## config.mk

```make
export PLATFORM = ihp-sg13g2
export DESIGN_NAME = store_drain_buffer
export DESIGN_NICKNAME = d
export VERILOG_FILES = /design/src/rtl/store_drain_buffer.sv
export SDC_FILE = /design/constraint.sdc
export NUM_CORES = 1
export LEC_CHECK = 0
export BUFFER_PORTS_ARGS = -buffer_cell sg13g2_buf_4
export CORE_MARGIN = 25
export CORE_UTILIZATION = 30
export DETAILED_ROUTE_END_ITERATION = 12
export PLACE_DENSITY = 0.46
export SLEW_MARGIN = 20
export SYNTH_ARGS = -nofsm -noshare
export SYNTH_HDL_FRONTEND = slang
export SYNTH_SLANG_ARGS = --single-unit
```

## constraint.sdc

```tcl
create_clock -name clk -period 2.55 [get_ports clk]
set_clock_uncertainty 0.1 [all_clocks]
set_input_delay 0.51 -clock clk [delete_from_list [all_inputs] [get_ports clk]]
set_output_delay 0.51 -clock clk [all_outputs]
set_load 0.01 [all_outputs]
```

## src/rtl/store_drain_buffer.sv

```systemverilog
// store_drain_buffer: captures in-window CPU stores into a FIFO and drains them over valid/ready.
// Ports: clk, reset (async active-low), MemWrite/DataAdr/WriteData in, out_valid/out_ready/out_addr/out_data,
//        count, full, drop_cnt, overflow. Optional macro STORE_DRAIN_COALESCE_EN merges stores to the youngest address.
module store_drain_buffer #(
    parameter int          DEPTH    = 8,
    parameter logic [31:0] WIN_BASE = 32'h0000_0000,
    parameter logic [31:0] WIN_MASK = 32'h0000_0000
) (
    input  logic                       clk,
    input  logic                       reset,
    input  logic                       MemWrite,
    input  logic [31:0]                DataAdr,
    input  logic [31:0]                WriteData,
    output logic                       out_valid,
    input  logic                       out_ready,
    output logic [31:0]                out_addr,
    output logic [31:0]                out_data,
    output logic [$clog2(DEPTH):0]     count,
    output logic                       full,
    output logic [15:0]                drop_cnt,
    output logic                       overflow
);

    localparam int AW = $clog2(DEPTH);
    localparam int CW = AW + 1;
    localparam logic [CW-1:0] ONE  = CW'(1);
    localparam logic [CW-1:0] LAST = CW'(DEPTH - 1);

    typedef enum logic [1:0] {
        S_EMPTY,
        S_PARTIAL,
        S_FULL
    } state_t;

    state_t          state;
    logic [AW-1:0]   head;
    logic [AW-1:0]   tail;
    logic [CW-1:0]   cnt;
    logic [31:0]     mem_addr [DEPTH];
    logic [31:0]     mem_data [DEPTH];

    logic hit;
    logic pop;
    logic push;
    logic drop;
    logic coal;

    assign hit = MemWrite & ((DataAdr & WIN_MASK) == (WIN_BASE & WIN_MASK));
    assign pop = out_valid & out_ready;

`ifdef STORE_DRAIN_COALESCE_EN
    logic [AW-1:0] youngest;
    assign youngest = tail - AW'(1);
    // Merging into an entry that leaves this cycle would lose the store,
    // so a lone head being popped falls back to the normal push path.
    assign coal = hit & (state != S_EMPTY)
                & (mem_addr[youngest] == DataAdr)
                & ~((cnt == ONE) & pop);
`else
    assign coal = 1'b0;
`endif

    // A pop in the same cycle never frees space for a store while full.
    assign push = hit & ~full & ~coal;
    assign drop = hit & full & ~coal;

    assign out_valid = (state != S_EMPTY);
    assign full      = (state == S_FULL);
    assign count     = cnt;
    assign out_addr  = out_valid ? mem_addr[head] : 32'h0;
    assign out_data  = out_valid ? mem_data[head] : 32'h0;

    always_ff @(posedge clk) begin
        if (push) begin
            mem_addr[tail] <= DataAdr;
            mem_data[tail] <= WriteData;
        end
`ifdef STORE_DRAIN_COALESCE_EN
        else if (coal) begin
            mem_data[youngest] <= WriteData;
        end
`endif
    end

    always_ff @(posedge clk or negedge reset) begin
        if (!reset) begin
            state    <= S_EMPTY;
            head     <= '0;
            tail     <= '0;
            cnt      <= '0;
            drop_cnt <= '0;
            overflow <= 1'b0;
        end else begin
            if (push) tail <= tail + AW'(1);
            if (pop)  head <= head + AW'(1);

            unique case ({push, pop})
                2'b10:   cnt <= cnt + ONE;
                2'b01:   cnt <= cnt - ONE;
                default: cnt <= cnt;
            endcase

            if (drop) begin
                overflow <= 1'b1;
                if (drop_cnt != 16'hFFFF) drop_cnt <= drop_cnt + 16'd1;
            end

            unique case (state)
                S_EMPTY: begin
                    if (push && !pop) state <= S_PARTIAL;
                end
                S_PARTIAL: begin
                    if (push && !pop && cnt == LAST) state <= S_FULL;
                    else if (pop && !push && cnt == ONE) state <= S_EMPTY;
                end
                S_FULL: begin
                    if (pop) state <= S_PARTIAL;
                end
                default: state <= S_EMPTY;
            endcase
        end
    end

endmodule

```

==> impl_metrics.yaml, run 1 <==
yosys:
  avgSynthCellArea_um2: 27.61
  yosysMostFrequentCell: "dfrbpq_1"
  ys_top_cells_by_count: "dfrbpq_1 (541), mux2_1 (517), mux4_1 (128)"
  synth_area_leader_cell: "dfrbpq_1"
  synth_flop_cell: "dfrbpq_1"
  ys_warn_count: 1
  synth_top_area_share_pct: 57.23
  synthTopCellsByArea: "dfrbpq_1 (57%), mux2_1 (20%), mux4_1 (11%), buf_8 (2.0%), buf_16 (1.8%)"
  synth.distinct_cells: 33
  synth_cells: 1677
  syn_area_um2: 46310
  ys_seq_area_share_pct: 57.23
  ys_ff_latch: 541
drt:
  drt_pass1_iterations: 4
  drc: 0
  wl_per_cell_um: 36.23
  vias_per_cell: 5.815
  antenna_left: 0
  drt_iter0_drc: 479
  vias: 14170
  wl_um: 88300
floorplan:
  io_pins: 155
  die_h_um: 442.9
  start_util_pct: 30.33
  fp.dieW_um: 442.9
  core_area_um2: 152700
  dieArea_um2: 196200
  tap_cells: 0
  rows: 103
run_status:
  violations: "fanout limit"
  status: "complete, but fails checks"
place:
  placed_area_um2: 51190
  place_hpwl_um: 64650
  portBuffers: 154
  place_congestion: 0.4863
sta:
  slew_headroom_pct: 75.07
  worst_slew_pin_slew_ns: 0.6250
  tns_ns: 0
  drv_fanout: 1
  fmax_mhz: 440.3
  post-route-period-util_pct: 89.06
  fin_hold_ws_ns: 0.2014
  drv_slew: 0
  post-route-min-period_ns: 2.271
  final_hold_viol_count: 0
  grt_setup_unrepaired: "false"
  setup_viol: 0
clock_tree:
  clk_pin_slew_worst_paths_ns: 0.02
  hold_buffers: 0
  cts_root_buf: "buf_16"
  post_cts_resized: 0
  numClockSinks: 541
  clock_latency_ns: 0.34
  htree_levels: 4
  cts_setup_buffers: 0
  cts_tree: "built"
  clock_path_buffers: 3
  cts_made_buffers: 85
power_and_ir_drop:
  pwr-share-clk_pct: 21.8
  p_leak_nw: 6492
  switchingPower_mw: 8.377
  switching_share_pct: 22.06
  ir_worst_vdd_mv: 8.205
  combinationalPowerShare_pct: 29.1
  p_seq_share_pct: 49.1
  power.internal_mw: 29.58
  powerDensity_nw_per_um2: 682.7
min_path:
  hp-class: "flop to flop"
global_route:
  grt.overflow.total: 0
  grt_pass1_wl_um: 130200
  grt_max_degree: 17
  antenna_found_initial: 0
  grt_pass1_vias: 16160
  grt_use_total_pct: 5.862
worst_setup_path:
  cp_max_fo: 8
  cp_data_required_time_ns: 1.94
  critPathArrivalTime_ns: 1.66
  worst-setup-path-type: "flop to output port"
  endpoint_kind: "output port"
  start_kind: "flop"
finish:
  diodes: 0
  nets: 2494
  stdcell_area_um2: 55610
  layout-drive-gt1-share_pct: 13.58
  syn2layout_area_growth_pct: 20.09
flow_run:
  timing.max_cap.violations: 0
## placed cells by master, fill, tap and decap left out, drive strengths merged, types with 10 or more instances in the layout
cell type / instances
xnor2: 15
nand2: 67
buf: 443
mux4: 128
a21oi: 69
dfrbpq: 541
tiehi: 512
nor2: 10
mux2: 517
nand2b: 71
nand4: 13
## metal layers
metal   up-vias  wire length [µm]  global-route usage [%]
Metal1     7609                 -                       -
Metal2     6530             45820                   13.32
Metal3       31             42210                   10.34
Metal4        0               268                 0.02977
Metal5        -                 0                       0
## worst max-delay path, cell delays in order (launching register included)
cell	delay, ns
dfrbpq_1	0.22
buf_8	0.11
buf_2	0.13
buf_2	0.25
mux4_1	0.22
nand2b_1	0.06
a21oi_1	0.18
buf_4	0.16
## power groups by stage
| stage | combinational, mW | sequential (mW) | clock (mW) |
|---|---|---|---|
| 6_report | 11.0 | 18.6 | 8.29 |
| 5_1_grt | 12.1 | 19.0 | 8.75 |
| 4_1_cts | 11.4 | 18.7 | 8.42 |
| 3_5_place_dp | 11.3 | 18.8 | 0 |
| 3_3_place_gp | 11.3 | 18.7 | 0 |
| 2_1_floorplan | 8.22 | 18.1 | 0 |
## kinds of logic after synthesis
kind of cell / Yosys count / share of synthesized area (%)
flops: 541 / 57.23
other cells: 1 / 0.01567
compound gates: 79 / 1.579
xor+xnor: 16 / 0.5015
simple gates: 192 / 3.616
buf+inv: 203 / 6.269
mux: 645 / 30.79
## registers in the layout, summed over array words and instances, names as in the netlist
signal    count
overflow      1
mem_addr    256
head          3
state         2
count         4
tail          3
mem_data    256
drop_cnt     16
## final timing paths
kind	from	end	slack, ns	cells past startpoint
max in group asynchronous	reset	head[2]	1.58	3
setup reg to reg	state[0]	mem_addr[2][29]	0.66	6
hold / removal	drop_cnt[10]	drop_cnt[10]	0.20	1
setup / recovery	head[0]	out_data[30]	0.28	7
hold reg to reg	drop_cnt[10]	drop_cnt[10]	0.20	1
min in group asynchronous	reset	drop_cnt[9]	0.27	1
## area by class of cell
class	count	area, µm²
clock buffers	98	4424
tie cells	512	3716
multi-input cells	932	16900
inverters	9	48.99
flip-flops and latches	541	26500
repair buffers	345	4026
fillers	9169	97070
## stage by stage
stage / cells / power, mW / utilization (%) / setup WS, ns
CTS: 2437 / 38.50 / 36.42 / 0.1340
detailed placement: 2339 / 30.08 / 33.53 / 0.3569
global route: 2437 / 39.83 / 36.42 / 0.02952
global placement: 2339 / 29.99 / 33.53 / 0.3685
finish: 2437 / 37.97 / 36.42 / 0.2791
floorplan: 2188 / 26.33 / - / 1.017
No activity file was read; power rests on OpenSTA's default activity.
==> run 2: changes to the inputs <==
--- a/config.mk
+++ b/config.mk
@@ -9,7 +9,6 @@
 export CORE_MARGIN = 25
 export CORE_UTILIZATION = 30
 export DETAILED_ROUTE_END_ITERATION = 12
-export PLACE_DENSITY = 0.46
 export SLEW_MARGIN = 20
 export SYNTH_ARGS = -nofsm -noshare
 export SYNTH_HDL_FRONTEND = slang
==> impl_metrics.yaml, run 2 (synthesized netlist as in run 1, its figures left out) <==
finish:
  stdcell_area_um2: 55740
  layout-drive-gt1-share_pct: 12.11
  final_common_cell: "dfrbpq_1"
  diodes: 0
  layout_common_cells: "dfrbpq_1 (541), mux2_1 (517), tiehi (512)"
  reg_top3: "mem_addr: 256 flops, mem_data: 256 flops, drop_cnt: 16 flops"
  syn2layout_area_growth_pct: 20.36
  nets: 2517
sta:
  slew_headroom_pct: 81.87
  fmax_mhz: 438.8
  drv_fanout: 1
  post-route-min-period_ns: 2.279
  post-route-period-util_pct: 89.36
  finalWorstSetupSlack_ns: 0.2712
  tns_ns: 0
  setup_viol: 0
  grt_setup_unrepaired: "false"
  final_hold_viol_count: 0
  drv_slew: 0
  worst_slew_pin_slew_ns: 0.4546
power_and_ir_drop:
  combinationalPowerShare_pct: 28.9
  pwr-share-clk_pct: 21.8
  switchingPower_mw: 8.358
  p_leak_nw: 6501
  ir_worst_vdd_mv: 11.29
  p_seq_share_pct: 49.4
  power.internal_mw: 29.50
  powerDensity_nw_per_um2: 679.3
  switching_share_pct: 22.07
place:
  portBuffers: 154
  placed_area_um2: 51060
  place_hpwl_um: 63230
  dp_slack_ns: 0.5544
  place_congestion: 0.4922
drt:
  dr_wl_metal4_um: 431
  drc: 0
  drt_pass1_iterations: 4
  wl_metal3_um: 38760
  top_layer: "Metal4"
  wl_metal2_um: 45510
  wl_per_cell_um: 34.43
  wl_um: 84700
  antenna_left: 0
  drt_iter0_drc: 574
  vias: 14290
  vias_per_cell: 5.808
global_route:
  grt.overflow.total: 0
  antenna_found_initial: 0
  grt_pass1_wl_um: 126600
  grt_use_total_pct: 5.591
  grt_pass1_vias: 16180
  grt_max_degree: 17
worst_setup_path:
  critPathArrivalTime_ns: 1.67
  crit_path_frequent_cell: "buf_1"
  cp_data_required_time_ns: 1.94
  worst-setup-path-type: "flop to output port"
  cp_max_fo: 8
  cp_slowest_stage_delay_ns: 0.29
  crit_chain: "buf_8, buf_1, buf_1, mux4_1, nand2_1, a21oi_1, buf_4"
  slowest_stage: "buf_1"
  start_kind: "flop"
  endpoint_kind: "output port"
floorplan:
  die_h_um: 442.9
  tap_cells: 0
  dieArea_um2: 196200
  fp.dieW_um: 442.9
  start_util_pct: 30.33
  rows: 103
  io_pins: 155
  core_area_um2: 152700
run_status:
  violations: "fanout limit"
  status: "complete, but fails checks"
clock_tree:
  clock_path_buffers: 3
  cts_made_buffers: 85
  cts_root_buf: "buf_16"
  clk_pin_slew_worst_paths_ns: 0.02
  clock_latency_ns: 0.34
  cts_tree: "built"
  numClockSinks: 541
  htree_levels: 4
flow_run:
  timing.max_cap.violations: 0
min_path:
  hp-class: "flop to flop"
[run 2: cell count changes in the layout (fill, tap and decap cells not counted)]
| cell | delta |
|---|---|
| buf_4 | -7 |
| buf_1 | +41 |
| buf_2 | -22 |
| dlygate4sd3_1 | +15 |
| buf_8 | -3 |
| buf_16 | -1 |
[run 2: cell type report]
cell class | count | area (µm²)
clock buffers | 98 | 4424
inverters | 9 | 48.99
tie cells | 512 | 3716
fillers | 9086 | 96950
repair buffers | 368 | 4151
multi-input cells | 932 | 16900
flip-flops and latches | 541 | 26500
[run 2: metal layers]
metal   GRT usage, %  vias to the layer above
Metal5             0                        -
Metal3         9.383                       85
Metal2         13.33                     6515
Metal1             -                     7688
Metal4             0                        0
[run 2: worst max-delay path: cells and delay by family (launching register included)]
| kind | cells | cell delay, ns |
|---|---|---|
| buf+inv | 4 | 0.75 |
| flops | 1 | 0.22 |
| mux | 1 | 0.17 |
| compound gates | 1 | 0.14 |
| simple gates | 1 | 0.06 |
[run 2: path summary, 6_finish.rpt]
check                      slack (ns)         endpoint  cells after the start      from
max                              0.27      out_addr[0]                      7   head[1]
min                              0.20         overflow                      1  overflow
max reg2reg                      0.76  mem_data[7][26]                      6  state[0]
min reg2reg                      0.20         overflow                      1  overflow
max in group asynchronous        1.56          head[2]                      3     reset
min in group asynchronous        0.27      drop_cnt[5]                      1     reset
[run 2: repair_timing]
action,in CTS,in global routing
hold buffers,0,15
endpoints found under the hold margin,0,41
setup buffers,0,0
endpoints found under the setup margin,0,1
resized for setup,0,1
[run 2: power groups by stage]
stage / Combinational (mW) / Sequential (mW) / Clock [mW]
global placement: 11.0 / 18.6 / 0
CTS: 11.2 / 18.7 / 8.33
finish: 10.9 / 18.7 / 8.24
floorplan: 8.22 / 18.1 / 0
global route: 11.9 / 19.0 / 8.69
detailed placement: 11.1 / 18.8 / 0
[run 2: stage by stage]
step | std cells | hold slack [ns] | total power, mW | util, %
6_report | 2460 | 0.1975 | 37.86 | 36.51
4_1_cts | 2445 | 0.1663 | 38.23 | 36.34
5_1_grt | 2460 | 0.0001179 | 39.60 | 36.51
2_1_floorplan | 2188 | 0.1891 | 26.33 | -
3_3_place_gp | 2347 | 0.1861 | 29.60 | 33.44
3_5_place_dp | 2347 | 0.1953 | 29.87 | 33.44
==> run 3: changes to the inputs <==
--- a/config.mk
+++ b/config.mk
@@ -9,6 +9,7 @@
 export CORE_MARGIN = 25
 export CORE_UTILIZATION = 30
 export DETAILED_ROUTE_END_ITERATION = 12
+export RECOVER_POWER = 100
 export SLEW_MARGIN = 20
 export SYNTH_ARGS = -nofsm -noshare
 export SYNTH_HDL_FRONTEND = slang
==> constraint.sdc (replaced) <==
create_clock -name clk -period 2.55 [get_ports clk]
set_clock_uncertainty 0.1 [all_clocks]
set_input_delay 0.1275 -clock clk [delete_from_list [all_inputs] [get_ports clk]]
set_output_delay 0.1275 -clock clk [all_outputs]
set_load 0.01 [all_outputs]
==> impl_metrics.yaml, run 3 (synthesized netlist as in run 1, its figures left out) <==
sta:
  grt_setup_unrepaired: "false"
  fmax_mhz: 459.6
  setup_viol: 0
  drv_fanout: 1
  worst_slew_pin_slew_ns: 0.5660
  drv_slew: 0
  post-route-min-period_ns: 2.176
  slew_headroom_pct: 77.43
  post-route-period-util_pct: 85.33
  tns_ns: 0
  final_hold_viol_count: 0
worst_setup_path:
  worst-setup-path-type: "flop to output port"
  rrSetupSlack_ns: 0.39
  cp_num_buf_inv: 3
  cp_num_cells: 6
  start_kind: "flop"
  cp_max_fo: 8
  cp_data_required_time_ns: 2.32
  critPathArrivalTime_ns: 1.95
  critPathTopFamily: "buffers and inverters"
  reg2reg_depth: 6
  r2r_end: "mem_data[3][3]"
  slowest_stage: "buf_1"
  endpoint_kind: "output port"
  crit_path_frequent_cell: "buf_1"
  cp_slowest_stage_delay_ns: 0.39
  crit_chain: "buf_1, buf_1, mux4_1, nand2b_1, a21oi_1, dlygate4sd2_1"
  r2r-start: "state[0]"
floorplan:
  core_area_um2: 152700
  rows: 103
  io_pins: 155
  tap_cells: 0
  fp.dieW_um: 442.9
  start_util_pct: 30.33
  dieArea_um2: 196200
  die_h_um: 442.9
clock_tree:
  clock_latency_ns: 0.34
  cts_tree: "built"
  cts_root_buf: "buf_16"
  post_cts_resized: 0
  clk_pin_slew_worst_paths_ns: 0.02
  htree_levels: 4
  clock_path_buffers: 3
  numClockSinks: 541
  cts_made_buffers: 85
finish:
  layout_common_cells: "dfrbpq_1 (541), mux2_1 (517), tiehi (512)"
  reg_top3: "mem_addr: 256 flops, mem_data: 256 flops, drop_cnt: 16 flops"
  diodes: 0
  nets: 2554
  syn2layout_area_growth_pct: 21.32
  layout-drive-gt1-share_pct: 8.050
  final_common_cell: "dfrbpq_1"
  final_util_pct: 36.80
drt:
  vias: 14560
  dr_wl_metal4_um: 931
  wl_metal2_um: 46930
  vias_per_cell: 5.830
  drc: 0
  wl_um: 85940
  drt_iter0_drc: 598
  drt_pass1_iterations: 4
  wl_metal3_um: 38070
  wl_per_cell_um: 34.42
  antenna_left: 0
power_and_ir_drop:
  powerDensity_nw_per_um2: 669.3
  ir_worst_vdd_mv: 6.499
  power_mw: 37.60
  p_leak_nw: 6474
min_path:
  hp-class: "flop to flop"
  holdPathEnd: "overflow"
  holdCritStartpoint: "overflow"
  hold_depth: 1
global_route:
  antenna_found_initial: 0
  grt_pass1_vias: 16460
  grt_max_degree: 17
  grt_use_total_pct: 5.694
  grt.overflow.total: 0
  grt_pass1_wl_um: 128900
place:
  portBuffers: 154
  place_hpwl_um: 63820
  place_congestion: 0.4915
run_status:
  status: "complete, but fails checks"
  violations: "fanout limit"
flow_run:
  timing.max_cap.violations: 0
-- run 3: cell types whose count changed in the layout (fill, tap and decap cells not counted), moves of 2 or more --
cell	delta
buf_1	+38
buf_2	-18
buf_4	-75
dlygate4sd2_1	+38
dlygate4sd3_1	+53
nor2_1	+2
nor2_2	-2
-- run 3: where the power goes --
group          switching [mW]  total, mW  internal [mW]
logic                    4.13       10.7           6.53
clock network            2.71       8.26           5.55
registers                1.51       18.7           17.2
total                    8.34       37.6           29.3
-- run 3: cell type report --
cell class / instances / area, µm²
timing repair buffer: 405 / 4616
inverter: 9 / 48.99
multi-input combinational: 932 / 16870
sequential: 541 / 26500
tie: 512 / 3716
clock buffer: 98 / 4424
fill: 9077 / 96500
-- run 3: stage by stage --
stage | cell area [µm²] | cells | hold WS, ns | setup WS [ns]
floorplan | 50020 | 2188 | 0.1245 | 1.241
global placement | 50990 | 2331 | 0.1762 | 0.8071
detailed placement | 50990 | 2331 | 0.1870 | 0.6956
CTS | 56530 | 2497 | 0.1945 | 0.4044
global route | 56180 | 2497 | 0.1843 | 0.1535
finish | 56180 | 2497 | 0.1837 | 0.3740
-- run 3: worst max-delay path by stage --
stage / from / to
finish: head[0] / out_addr[0]
global route: state[0] / out_addr[24]
CTS: state[1] / out_data[13]
detailed placement: state[0] / mem_data[3][2]
global placement: state[0] / mem_addr[3][31]
floorplan: state[0] / mem_addr[4][0]
-- run 3: routing by layer --
| layer | share of wire [%] | GRT usage [%] | vias to the layer above |
|---|---|---|---|
| Metal1 | - | - | 7743 |
| Metal2 | 55 | 13.91 | 6685 |
| Metal3 | 44 | 9.250 | 130 |
| Metal4 | 1.1 | 0.04891 | 0 |
| Metal5 | 0 | 0 | - |
-- run 3: worst reg2reg max path, stage by stage (launching register included) --
cell and delay (ns):
dfrbpq_1 0.22, nand2b_1 0.18, nand4_1 0.20, nor2_1 0.49, buf_1 0.34, buf_1 0.29, mux2_1 0.22
-- run 3: repair_timing --
action | 4_1_cts | 5_1_grt
setup endpoints to repair | 0 | 0
endpoints found under the hold margin | 525 | 0
setup buffers | 0 | 0
hold buffers | 68 | 0
